**src/rtl/bw_io_misc_bscan_seq.sv**
```systemverilog
// Boundary-scan sequencer for the misc pad ring: one CAPTURE-SHIFT-UPDATE pass per
// command, with clock_dr/update_dr strobes synthesized from rclk by a phase counter.
module bw_io_misc_bscan_seq #(
    parameter int CHAIN_W = 32,
    parameter int CNT_W   = 6,
    parameter int CKDIV   = 2
) (
    input  logic               rclk,
    input  logic               arst,
    input  logic               cmd_valid,
    output logic               cmd_ready,
    input  logic [CNT_W-1:0]   cmd_len,
    input  logic [CHAIN_W-1:0] cmd_data,
    input  logic               cmd_extest,
    input  logic               cmd_hiz,
    output logic               rsp_valid,
    input  logic               rsp_ready,
    output logic [CHAIN_W-1:0] rsp_data,
    output logic               busy,
    output logic               bscan_hiz_l_out,
    output logic               bscan_mode_ctl_out,
    output logic               bscan_shift_dr_out,
    output logic               bscan_clock_dr_out,
    output logic               bscan_update_dr_out,
    output logic               bsi,
    input  logic               bso
);
    localparam int PH_W = (2 * CKDIV > 2) ? $clog2(2 * CKDIV) : 1;
    localparam logic [PH_W-1:0]  PH_LAST = PH_W'(2 * CKDIV - 1);
    localparam logic [PH_W-1:0]  PH_HI   = PH_W'(CKDIV);
    localparam logic [CNT_W-1:0] LEN_MAX = CNT_W'(CHAIN_W);

    localparam logic [2:0] IDLE    = 3'd0;
    localparam logic [2:0] CAPTURE = 3'd1;
    localparam logic [2:0] SHIFT   = 3'd2;
    localparam logic [2:0] UPDATE  = 3'd3;
    localparam logic [2:0] DONE    = 3'd4;

    logic [2:0]         state_q, state_d;
    logic [PH_W-1:0]    ph_q, ph_d;
    logic [CNT_W-1:0]   idx_q, idx_d, len_q, len_d, idx_inc;
    logic [CHAIN_W-1:0] data_q, data_d, rsp_data_q, rsp_data_d;
    logic               mode_q, mode_d, hiz_l_q, hiz_l_d;
    logic               shift_q, shift_d, clock_q, clock_d, update_q, update_d;
    logic               bsi_q, bsi_d, rsp_valid_q, rsp_valid_d;
    logic               cmd_ready_q, cmd_ready_d, busy_q, busy_d;
    logic               slot_end, hi_d;

    assign slot_end = (ph_q == PH_LAST);
    assign idx_inc  = idx_q + 1'b1;

    always_comb begin
        state_d    = state_q;
        ph_d       = ph_q;
        idx_d      = idx_q;
        len_d      = len_q;
        data_d     = data_q;
        rsp_data_d = rsp_data_q;
        mode_d     = mode_q;
        hiz_l_d    = hiz_l_q;
        if (state_q != IDLE && state_q != DONE)
            ph_d = slot_end ? '0 : ph_q + 1'b1;
        case (state_q)
            IDLE: if (cmd_valid) begin
                len_d      = (cmd_len > LEN_MAX) ? LEN_MAX : cmd_len;
                data_d     = cmd_data;
                mode_d     = cmd_extest;
                hiz_l_d    = ~cmd_hiz;
                rsp_data_d = '0;
                idx_d      = '0;
                ph_d       = '0;
                state_d    = CAPTURE;
            end
            CAPTURE: if (slot_end) state_d = (len_q == '0) ? UPDATE : SHIFT;
            SHIFT: if (slot_end) begin
                // bso is taken just before the next clock_dr rise; data_q[0] is always the bit on bsi
                for (int i = 0; i < CHAIN_W; i++)
                    if (idx_q == CNT_W'(i)) rsp_data_d[i] = bso;
                data_d = data_q >> 1;
                idx_d  = idx_inc;
                if (idx_inc == len_q) state_d = UPDATE;
            end
            UPDATE: if (slot_end) state_d = DONE;
            DONE:   if (rsp_ready) state_d = IDLE;
            default: state_d = IDLE;
        endcase

        hi_d        = (ph_d < PH_HI);
        shift_d     = (state_d == SHIFT);
        clock_d     = (state_d == CAPTURE || state_d == SHIFT) && hi_d;
        update_d    = (state_d == UPDATE) && hi_d;
        bsi_d       = (state_d == SHIFT) ? data_d[0] : 1'b0;
        rsp_valid_d = (state_d == DONE);
        cmd_ready_d = (state_d == IDLE);
        busy_d      = (state_d != IDLE);
    end

    always_ff @(posedge rclk or posedge arst) begin
        if (arst) begin
            state_q     <= IDLE;
            ph_q        <= '0;
            idx_q       <= '0;
            len_q       <= '0;
            data_q      <= '0;
            rsp_data_q  <= '0;
            mode_q      <= 1'b0;
            hiz_l_q     <= 1'b1;
            shift_q     <= 1'b0;
            clock_q     <= 1'b0;
            update_q    <= 1'b0;
            bsi_q       <= 1'b0;
            rsp_valid_q <= 1'b0;
            cmd_ready_q <= 1'b1;
            busy_q      <= 1'b0;
        end else begin
            state_q     <= state_d;
            ph_q        <= ph_d;
            idx_q       <= idx_d;
            len_q       <= len_d;
            data_q      <= data_d;
            rsp_data_q  <= rsp_data_d;
            mode_q      <= mode_d;
            hiz_l_q     <= hiz_l_d;
            shift_q     <= shift_d;
            clock_q     <= clock_d;
            update_q    <= update_d;
            bsi_q       <= bsi_d;
            rsp_valid_q <= rsp_valid_d;
            cmd_ready_q <= cmd_ready_d;
            busy_q      <= busy_d;
        end
    end

    assign cmd_ready           = cmd_ready_q;
    assign rsp_valid           = rsp_valid_q;
    assign rsp_data            = rsp_data_q;
    assign busy                = busy_q;
    assign bscan_hiz_l_out     = hiz_l_q;
    assign bscan_mode_ctl_out  = mode_q;
    assign bscan_shift_dr_out  = shift_q;
    assign bscan_clock_dr_out  = clock_q;
    assign bscan_update_dr_out = update_q;
    assign bsi                 = bsi_q;
endmodule

```
**config.mk**
```make
export PLATFORM = asap7
export DESIGN_NAME = bw_io_misc_bscan_seq
export DESIGN_NICKNAME = d
export VERILOG_FILES = /design/src/rtl/bw_io_misc_bscan_seq.sv
export SDC_FILE = /design/constraint.sdc
export NUM_CORES = 1
export LEC_CHECK = 0
export BUFFER_PORTS_ARGS = -buffer_cell BUFx2_ASAP7_75t_R
export CORE_MARGIN = 1
export CORE_UTILIZATION = 35
export CORNER = WC
export DETAILED_ROUTE_END_ITERATION = 16
export SYNTH_ARGS = -nofsm -noshare
export SYNTH_HDL_FRONTEND = slang
export SYNTH_SLANG_ARGS = --single-unit
```
**constraint.sdc**
```tcl
# times in ps, capacitances in fF
create_clock -name rclk -period 1660 [get_ports rclk]
set_input_delay 83 -clock rclk [delete_from_list [all_inputs] [get_ports rclk]]
set_output_delay 83 -clock rclk [all_outputs]
set_load 2 [all_outputs]
```
Yosys cells after proc, flatten, opt, wreduce, memory -nomap -nowiden
Cells that the tools add are included.
- word-level logic and storage cells: 228
- input port bits: 45
- register bits: 90
- output and inout port bits: 41
- add/sub/neg operators: 2
- equal/unequal tests: 76
- muxes and demuxes: 55
- magnitude comparators: 2
- bitwise operators: 1
- reductions and logical operators: 45
- operators by type and width (kind ; number):
    $mux W32 ; 4
    $pmux W32 S2 ; 2
    $reduce_and A4 Y1 ; 32
    $eq A6 B5 Y1 const B ; 16
    $ne A2 B2 Y1 const B ; 34
    $eq A6 B4 Y1 const B ; 8
    $mux W1 ; 34
    $eq A6 B3 Y1 const B ; 4
    $mux W3 ; 6
    $mux W6 ; 3
    $pmux W3 S5 ; 1
    $eq A3 B2 Y1 const B ; 4
    $eq A6 B2 Y1 const B ; 2
    $logic_not A6 Y1 ; 2
    $pmux W6 S2 ; 1
    $mux W2 ; 4
    $add A6 B1 Y6 const B ; 1
    $eq A3 B1 Y1 const B ; 2
    $eq A3 B3 Y1 const B ; 2
    $eq A6 B1 Y1 const B ; 1
    $eq A6 B6 Y1 ; 1
    $gt A6 B6 Y1 const B ; 1
    $logic_not A3 Y1 ; 2
    $reduce_bool A3 Y1 ; 2
    other kinds (10) ; 12

Depth between registers and ports, before layout
Gate-level depths: netlist (run 1).
- depth after elaboration: 8
- mapped depth: 7
- mapped depth without buffers: 5

Worst setup path after synthesis (run 1)
No wires, ideal clock.
- kind: register to register
- start point: reg idx_q[0]
- end point: reg update_q, in the netlist bscan_update_dr_out
- required time: 1624.4 ps
- setup time: 35.6 ps
- stages on the path, launching flop included: 8
- arrival time: 400.3 ps
- setup slack: 1224.2 ps
- buffers on the path: 2
- period minus slack after synthesis: 435.8 ps
- cell sequence: DFFASRHQNx1 BUFx6f OR3x1 XNOR2x2 AND5x1 AO21x1 BUFx6f AND3x1
- longest elaborated chain between the ends: 7
- RTL lines (item ; line ; source):
    start, declared ; 41 ; logic [CNT_W-1:0] idx_q, idx_d, len_q, len_d, idx_inc;
    start signal, assigned ; 118 ; idx_q <= idx_d;
    $add A6 B1 Y6 ; 50 ; assign idx_inc = idx_q + 1'b1;
    $eq A6 B6 Y1 ; 81 ; if (idx_inc == len_q) state_d = UPDATE;
    $mux W3 ; 81 ;
    $mux W3 ; 75 ; SHIFT: if (slot_end) begin
    $pmux W3 S5 ; 63 ; case (state_q)
    via state_d[0] ; 39 ; logic [2:0] state_q, state_d;
    $eq A3 B2 Y1 ; 91 ; update_d = (state_d == UPDATE) && hi_d;
    $logic_and A1 B1 Y1 ; 91 ;
    via update_d ; 44 ; logic shift_q, shift_d, clock_q, clock_d, update_q, update_d;
    end signal, assigned ; 126 ; update_q <= update_d;
    end, declared ; 44 ;
The timed path passes the listed nets, and every way through them passes these cells.
A chain may end at the register's enable or synchronous reset.

Worst setup path in the final report (run 1)
- start point: reg state_q[1]
- end point: reg update_q, in the netlist bscan_update_dr_out
- longest elaborated chain between the ends: 7
- elaborated cells on any way between the ends: 21
- those cells by class: 1 x order compare; 6 x eq/ne; 10 x mux; 4 x reduce/logical
- RTL lines (item ; line ; source):
    start, declared ; 39 ;
    start signal, assigned ; 116 ; state_q <= state_d;
    $ne A3 B3 Y1 / $reduce_bool A3 Y1 (equally long branches) ; 61 ; if (state_q != IDLE && state_q != DONE)
    $logic_and A1 B1 Y1 ; 61 ;
    $mux W2 ; 61 ;
    $mux W2 ; 64 ; IDLE: if (cmd_valid) begin
    $mux W2 ; 63 ;
    $lt A2 B2 Y1 ; 88 ; hi_d = (ph_d < PH_HI);
    $logic_and A1 B1 Y1 * ; 91 ;
    via update_d ; 44 ;
The timed path passes the listed nets; every way through them passes the cells marked *.

==> impl_metrics.toml, run 1 <==
[detailed_routing]
dr_wl_m4_um = 131
wl_m3_um = 662
postRouteAntennaNets = 0
routed_wl_um = 1399
wl_m2_um = 571
drc = 0
wl_per_cell_um = 1.883
firstDrtPassIters = 3
drtIter0Drc = 104
vias = 4796
via_per_inst = 6.455

[worst_setup_path]
required_ps = 1727
crit_arrival_ps = 728
start_kind = "flop"
worst_setup_path_end_kind = "flop"
criticalPathCategory = "reg -> reg"
crit_fanout = 28

[final_layout]
nets = 682
drive_gt1_share_pct = 22.15
final_common_cell = "AO21x1"
final_cell_area_um2 = 80.76
syn2layout_area_growth_pct = 16.73
diodes = 0
fin_cells = 743
layout_common_cells = "AO21x1, BUFx2, DFFASRHQNx1, TIEHIx1, INVx1"

[logic_synthesis]
yosys.area_share.simple_pct = 9.926
ys_async_sr_fraction_pct = 100.0
avgSynthCellArea_um2 = 0.1435
synth_top_area_cell = "DFFASRHQNx1"
seq_area_frac_synth_pct = 48.77
yosys.area.top_type_share_pct = 48.77
synth_warnings = 1
synth_adder_area_share_pct = 0
synth_ff_type = "DFFASRHQNx1"
synth_compound_area_share_pct = 27.71
synth_comb_area_leader = "compound AO/OA/AOI/OAI gates"
synth-xor-area-share_pct = 2.803
syn_inst = 482
synth_area_um2 = 69.18
yosysUniqueCellTypes = 35
synth_area_leaders = "DFFASRHQNx1, AO21x1, INVx1"
ys_seq_elements = 89

[clocking]
htreeDepth = 3
cts_setup_buffers = 0
cts_resized = 0
hold_buffers = 0
clock-sinks = 89
numCtsBuffers = 9
cts_tree = "built"
clock_tree.root_cell = "BUFx4"
clockBufferDepth = 2
clk_pin_slew_ps = 38
clk_latency_ps = 94

[sta]
fin_worst_skew_ps = 6.277
finalMaxSlewViolations = 0
max_freq_mhz = 1513
report.final.hold_viol_count = 0
fin_setup_tns_ps = 0
setup_viol_count_final = 0
rsz0062_at_grt = "no"
slew_headroom_pct = 18.59
worst_pin_slew_ps = 260.5
setup_slack_ps = 998.9
period_minus_slack_ps = 661.1
period_share_pct = 39.83

[die]
fp.dieW_um = 16.06
die_h_um = 16.06
rows = 51
fp.coreArea_um2 = 192.6
io_pins = 86
initial_core_util_pct = 35.92
die_area_um2 = 257.9

[power]
swShare_pct = 38.72
leakagePower_uw = 0.7654
pwr-share-seq_pct = 37.8
p_comb_share_pct = 46.6
pwr-share-clk_pct = 15.6
power.density_nw_per_um2 = 2283
p_sw_uw = 71.38
vdd_drop_max_mv = 0.5836
internal_power_uw = 112.2

[placement]
dpl_cell_area_um2 = 79.14
port_buffers = 85
place_hpwl_um = 1007
gp_congestion = 0.5672
dp_slack_ps = 1002
dp.cells = 728

[worst_hold_path]
min_path_type = "in -> reg"

[global_routing]
grt_overflow_total = 0
grt_pass1_wl_um = 2268
grt_start_max_net_pins = 53
grt_pass1_vias = 4542
grtUsageTotal_pct = 6.704

[run_status]
status = "finished, final reports clean"

[job]
cap_violations = 0
[power groups by stage]
stage	registers, uW	clock network (uW)	logic, uW
after floorplan	67.9	0	83.5
after global placement	70.8	0	85.1
after detailed placement	70.9	0	86.2
after CTS	69.7	29.3	86.4
after global routing	70.6	31.0	90.9
final	69.7	28.7	86.0
[registers in the layout (all words and copies together) (netlist names)]
register / cells
rsp_data: 32
bscan_clock_dr_out: 1
len_q: 6
busy: 1
cmd_ready: 1
bscan_update_dr_out: 1
bsi: 1
state_q: 2
ph_q: 2
idx_q: 6
bscan_shift_dr_out: 1
rsp_valid: 1
bscan_hiz_l_out: 1
bscan_mode_ctl_out: 1
data_q: 32
[synthesized netlist by cell type, drive strengths merged, types with 6 or more instances]
| cell type | count |
|---|---|
| AND2 | 9 |
| AND3 | 12 |
| AND4 | 15 |
| AO21 | 100 |
| AO22 | 29 |
| AOI21 | 30 |
| BUF | 34 |
| DFFASRHQN | 89 |
| INV | 90 |
| NAND2 | 8 |
| NOR2 | 6 |
| OA21 | 8 |
| OAI21 | 8 |
| OR3 | 13 |
| XNOR2 | 9 |
[cell type report]
| cell class | count | area, um2 |
|---|---|---|
| clock buffer | 11 | 1.298 |
| clock inverter | 4 | 0.3208 |
| fill | 1033 | 111.8 |
| inverter | 90 | 3.995 |
| multi-input combinational | 268 | 27.98 |
| sequential | 89 | 33.74 |
| tap | 102 | 2.974 |
| tie | 89 | 3.893 |
| timing repair buffer | 90 | 6.561 |
[path summary, 6_finish.rpt]
| check | to | slack (ps) | cells past startpoint | startpoint |
|---|---|---|---|---|
| worst min-delay path | bscan_hiz_l_out | 15 | 3 | cmd_hiz |
| worst max register to register | bscan_update_dr_out | 999 | 6 | state_q[1] |
| max in group asynchronous | idx_q[3] | 1419 | 3 | arst |
| worst max-delay path | bscan_update_dr_out | 999 | 6 | state_q[1] |
| worst min register to register | len_q[2] | 92 | 1 | len_q[2] |
| min in group asynchronous | data_q[12] | 21 | 2 | arst |
[critical path, cell delays in order (launching register included)]
cell         delay [ps]
DFFASRHQNx1         132
INVx1                51
AND4x1              149
BUFx2               110
AND5x1               74
AO21x1               60
AND3x1               49
[cells by family (layout without fill, tap and decap cells)]
kind of cell / count (synthesis) / count (layout)
and+or+nand+nor: 72 / 72
xor gates and xnor gates: 12 / 12
other: 1 / 89
DFF: 89 / 89
buffers and inverters: 124 / 195
AOI/OAI and AO/OA: 184 / 184
[through the flow]
step                hold slack, ps  util, %  total power, uW
floorplan                    85.62        -            151.4
global placement             91.26    41.09            155.9
detailed placement           93.35    41.09            157.1
CTS                          10.89    41.93            185.5
global route                 8.440    41.93            192.6
finish                       14.60    41.93            184.4
[per-layer routing]
layer  track usage [%]  vias up  share of wire [%]
M1                   -     1837                  -
M2               15.57     2681                 41
M3               12.83      233                 47
M4               3.072       45                9.4
M5               1.469        0                2.4
M6                   0        0                  0
M7                   0        -                  0
No activity file was read; power rests on OpenSTA's default activity.
==> run 2: changes to the inputs <==
--- a/config.mk
+++ b/config.mk
@@ -5,6 +5,7 @@
 export SDC_FILE = /design/constraint.sdc
 export NUM_CORES = 1
 export LEC_CHECK = 0
+export ABC_AREA = 1
 export BUFFER_PORTS_ARGS = -buffer_cell BUFx2_ASAP7_75t_R
 export CORE_MARGIN = 1
 export CORE_UTILIZATION = 35
==> constraint.sdc (replaced) <==
# times in ps, capacitances in fF
create_clock -name rclk -period 617 [get_ports rclk]
set_input_delay 30.85 -clock rclk [delete_from_list [all_inputs] [get_ports rclk]]
set_output_delay 30.85 -clock rclk [all_outputs]
set_load 2 [all_outputs]
==> run 2 against run 1 <==
Worst hold slack worse by 12 ps. First-iteration DRC count is 20% higher. Count of clock-buffer cells in the layout is 1 lower. Clock skew is 1.4 ps higher. Via count is 4.8% higher. Routed wire length stayed put. Total power grew to 3.5 times the previous value. Critical path type unchanged. Final cell count is 14% higher.
==> impl_metrics.toml, run 2 <==
[power]
swShare_pct = 40.05
leakagePower_uw = 0.8264
pwr-share-seq_pct = 36.4
p_sw_uw = 256.4
internal_power_uw = 383.0
p_comb_share_pct = 51.1
pwr-share-clk_pct = 12.5
vdd_drop_max_mv = 2.115
power.density_nw_per_um2 = 7288

[detailed_routing]
wl_per_cell_um = 1.656
postRouteAntennaNets = 0
via_per_inst = 5.950
firstDrtPassIters = 4
drc = 0
routed_wl_um = 1399
vias = 5028
drtIter0Drc = 125

[sta]
period_minus_slack_ps = 509.3
slew_headroom_pct = 34.33
setup_viol_count_final = 0
max_freq_mhz = 1964
rsz0062_at_grt = "no"
fin_worst_skew_ps = 7.668
setup_slack_ps = 107.7
finalMaxSlewViolations = 0
period_share_pct = 82.54
report.final.hold_viol_count = 0
worst_pin_slew_ps = 210.2
fin_setup_tns_ps = 0

[logic_synthesis]
yosys.cell_count.top_type = "INVx1"
synth_top_area_cell = "DFFASRHQNx1"
yosys.area.top_type_share_pct = 48.41
synth_warnings = 1
synth_commonest_cells = "INVx1, DFFASRHQNx1, AO21x1"
avgSynthCellArea_um2 = 0.1361
synth_area_leaders = "DFFASRHQNx1, AO21x1, INVx1"
seq_area_frac_synth_pct = 48.41
syn_inst = 512
yosysUniqueCellTypes = 31
ys_seq_elements = 89
ys_async_sr_fraction_pct = 100.0
synth_ff_type = "DFFASRHQNx1"
synth_area_um2 = 69.69

[worst_setup_path]
required_ps = 687
crit_fanout = 8
critPathTopFamily = "simple AND/OR/NAND/NOR gates"
crit_path_cell_trace = "NOR2x2 > NAND2x2 > INVx2 > NAND2x1 > AOI21x1 > OAI21x1 > OAI21x1 > AND2x2 > NOR2x1"
reg2reg_from = "idx_q[0]"
crit_buf_inv = 1
cp_common_cell = "OAI21x1"
rr_worst_depth = 9
crit_arrival_ps = 580
start_kind = "flop"
r2r_setup_slack_ps = 108
criticalPathCategory = "reg -> reg"
startpoint = "idx_q[0]"
critPathMaxStageDelay_ps = 141
crit_slowest_cell = "DFFASRHQNx1"
reg2reg_to = "bscan_clock_dr_out"
worst_setup_path_end_kind = "flop"

[worst_hold_path]
min_path_type = "in -> async"

[placement]
dp_slack_ps = 111.8
port_buffers = 85
place_hpwl_um = 1012
dpl_cell_area_um2 = 81.17
gp_congestion = 0.5524

[die]
io_pins = 86
fp.coreArea_um2 = 193.3
fp.dieW_um = 16.11
initial_core_util_pct = 36.05
die_h_um = 16.11
die_area_um2 = 259.6
rows = 51

[final_layout]
diodes = 0
drive_gt1_share_pct = 29.48
final_common_cell = "BUFx2"
layout_common_cells = "BUFx2, INVx1, DFFASRHQNx1, TIEHIx1, AO21x1"
nets = 783
final_cell_area_um2 = 87.86
syn2layout_area_growth_pct = 26.07

[run_status]
status = "finished, final reports clean"

[clocking]
cts_tree = "built"
clockBufferDepth = 2
htreeDepth = 3
clock-sinks = 89
numCtsBuffers = 9
clk_latency_ps = 99
cts_resized = 0
clock_tree.root_cell = "BUFx4"
clk_pin_slew_ps = 42

[global_routing]
grt_pass1_wl_um = 2316
grtUsageTotal_pct = 6.762
grt_start_max_net_pins = 59
grt_pass1_vias = 4892
grt_overflow_total = 0

[job]
cap_violations = 0
==> run 2: cell count changes in the layout (fill, tap and decap cells not counted), moves of 16 or more <==
cell,before,now
AND2x2,9,25
AO21x1,100,83
AO22x1,29,8
AOI21x1,30,7
BUFx2,90,155
NAND2x1,7,41
NOR2x1,5,47
==> run 2: worst reg2reg max path, delay by kind of cell (launching register included) <==
kind | cells | stage delay, ps
AO/OA/AOI/OAI | 3 | 101
buffers and inverters | 1 | 25
flip-flops | 1 | 141
AND/OR/NAND/NOR | 5 | 215
==> run 2: power by group through the flow <==
| stage | clock network, uW | logic (uW) | registers [uW] |
|---|---|---|---|
| floorplan | 0 | 261 | 234 |
| global route | 85.1 | 349 | 237 |
| global placement | 0 | 319 | 237 |
| CTS | 81.5 | 331 | 234 |
| finish | 79.8 | 327 | 233 |
| detailed placement | 0 | 322 | 238 |
==> run 2: cell families after synthesis <==
group | after synthesis | share of synthesized area [%]
AOI/OAI and AO/OA | 144 | 21.42
xor gates and xnor gates | 5 | 1.192
other | 1 | 0.06276
DFF | 89 | 48.41
and+or+nand+nor | 141 | 18.95
buffers and inverters | 132 | 9.958
==> run 2: worst max-delay path by stage <==
stage,to,depth (start not counted)
finish,bscan_clock_dr_out,9
global route,rsp_data[31],7
CTS,bscan_update_dr_out,7
detailed placement,bscan_update_dr_out,7
global placement,bscan_clock_dr_out,9
floorplan,bscan_hiz_l_out,1
==> run 2: per-layer routing <==
layer	part of all wire (%)	up-vias	GRT usage, %	wire [um]
M7	0	-	0	0
M6	0	0	0	0
M5	2.4	2	1.603	33
M4	9.1	44	2.895	127
M3	49	244	13.28	687
M2	39	2730	15.37	550
M1	-	2008	-	-
==> run 2: final cells by class <==
type                       count  area [um2]
tap                          102       2.974
fill                        1030       105.5
sequential                    89       33.74
timing repair buffer         158       11.62
clock buffer                  10       1.094
multi-input combinational    290       28.97
tie                           89       3.893
inverter                     101       4.564
clock inverter                 6       1.006
==> run 2: timing repair <==
item,4_1_cts,5_1_grt
hold buffers,57,6
endpoints found under the hold margin,97,6
endpoints found under the setup margin,0,0
setup buffers,0,0
==> run 2: metrics by stage <==
stage               total power [uW]  hold WS (ps)  util, %  cells
floorplan                      495.6         40.24        -    600
global placement               555.8         67.45    41.98    766
detailed placement             559.8         67.71    41.98    766
CTS                            646.2         1.420    45.22    839
global route                   671.5        0.3116    45.44    845
finish                         640.3         2.527    45.44    845
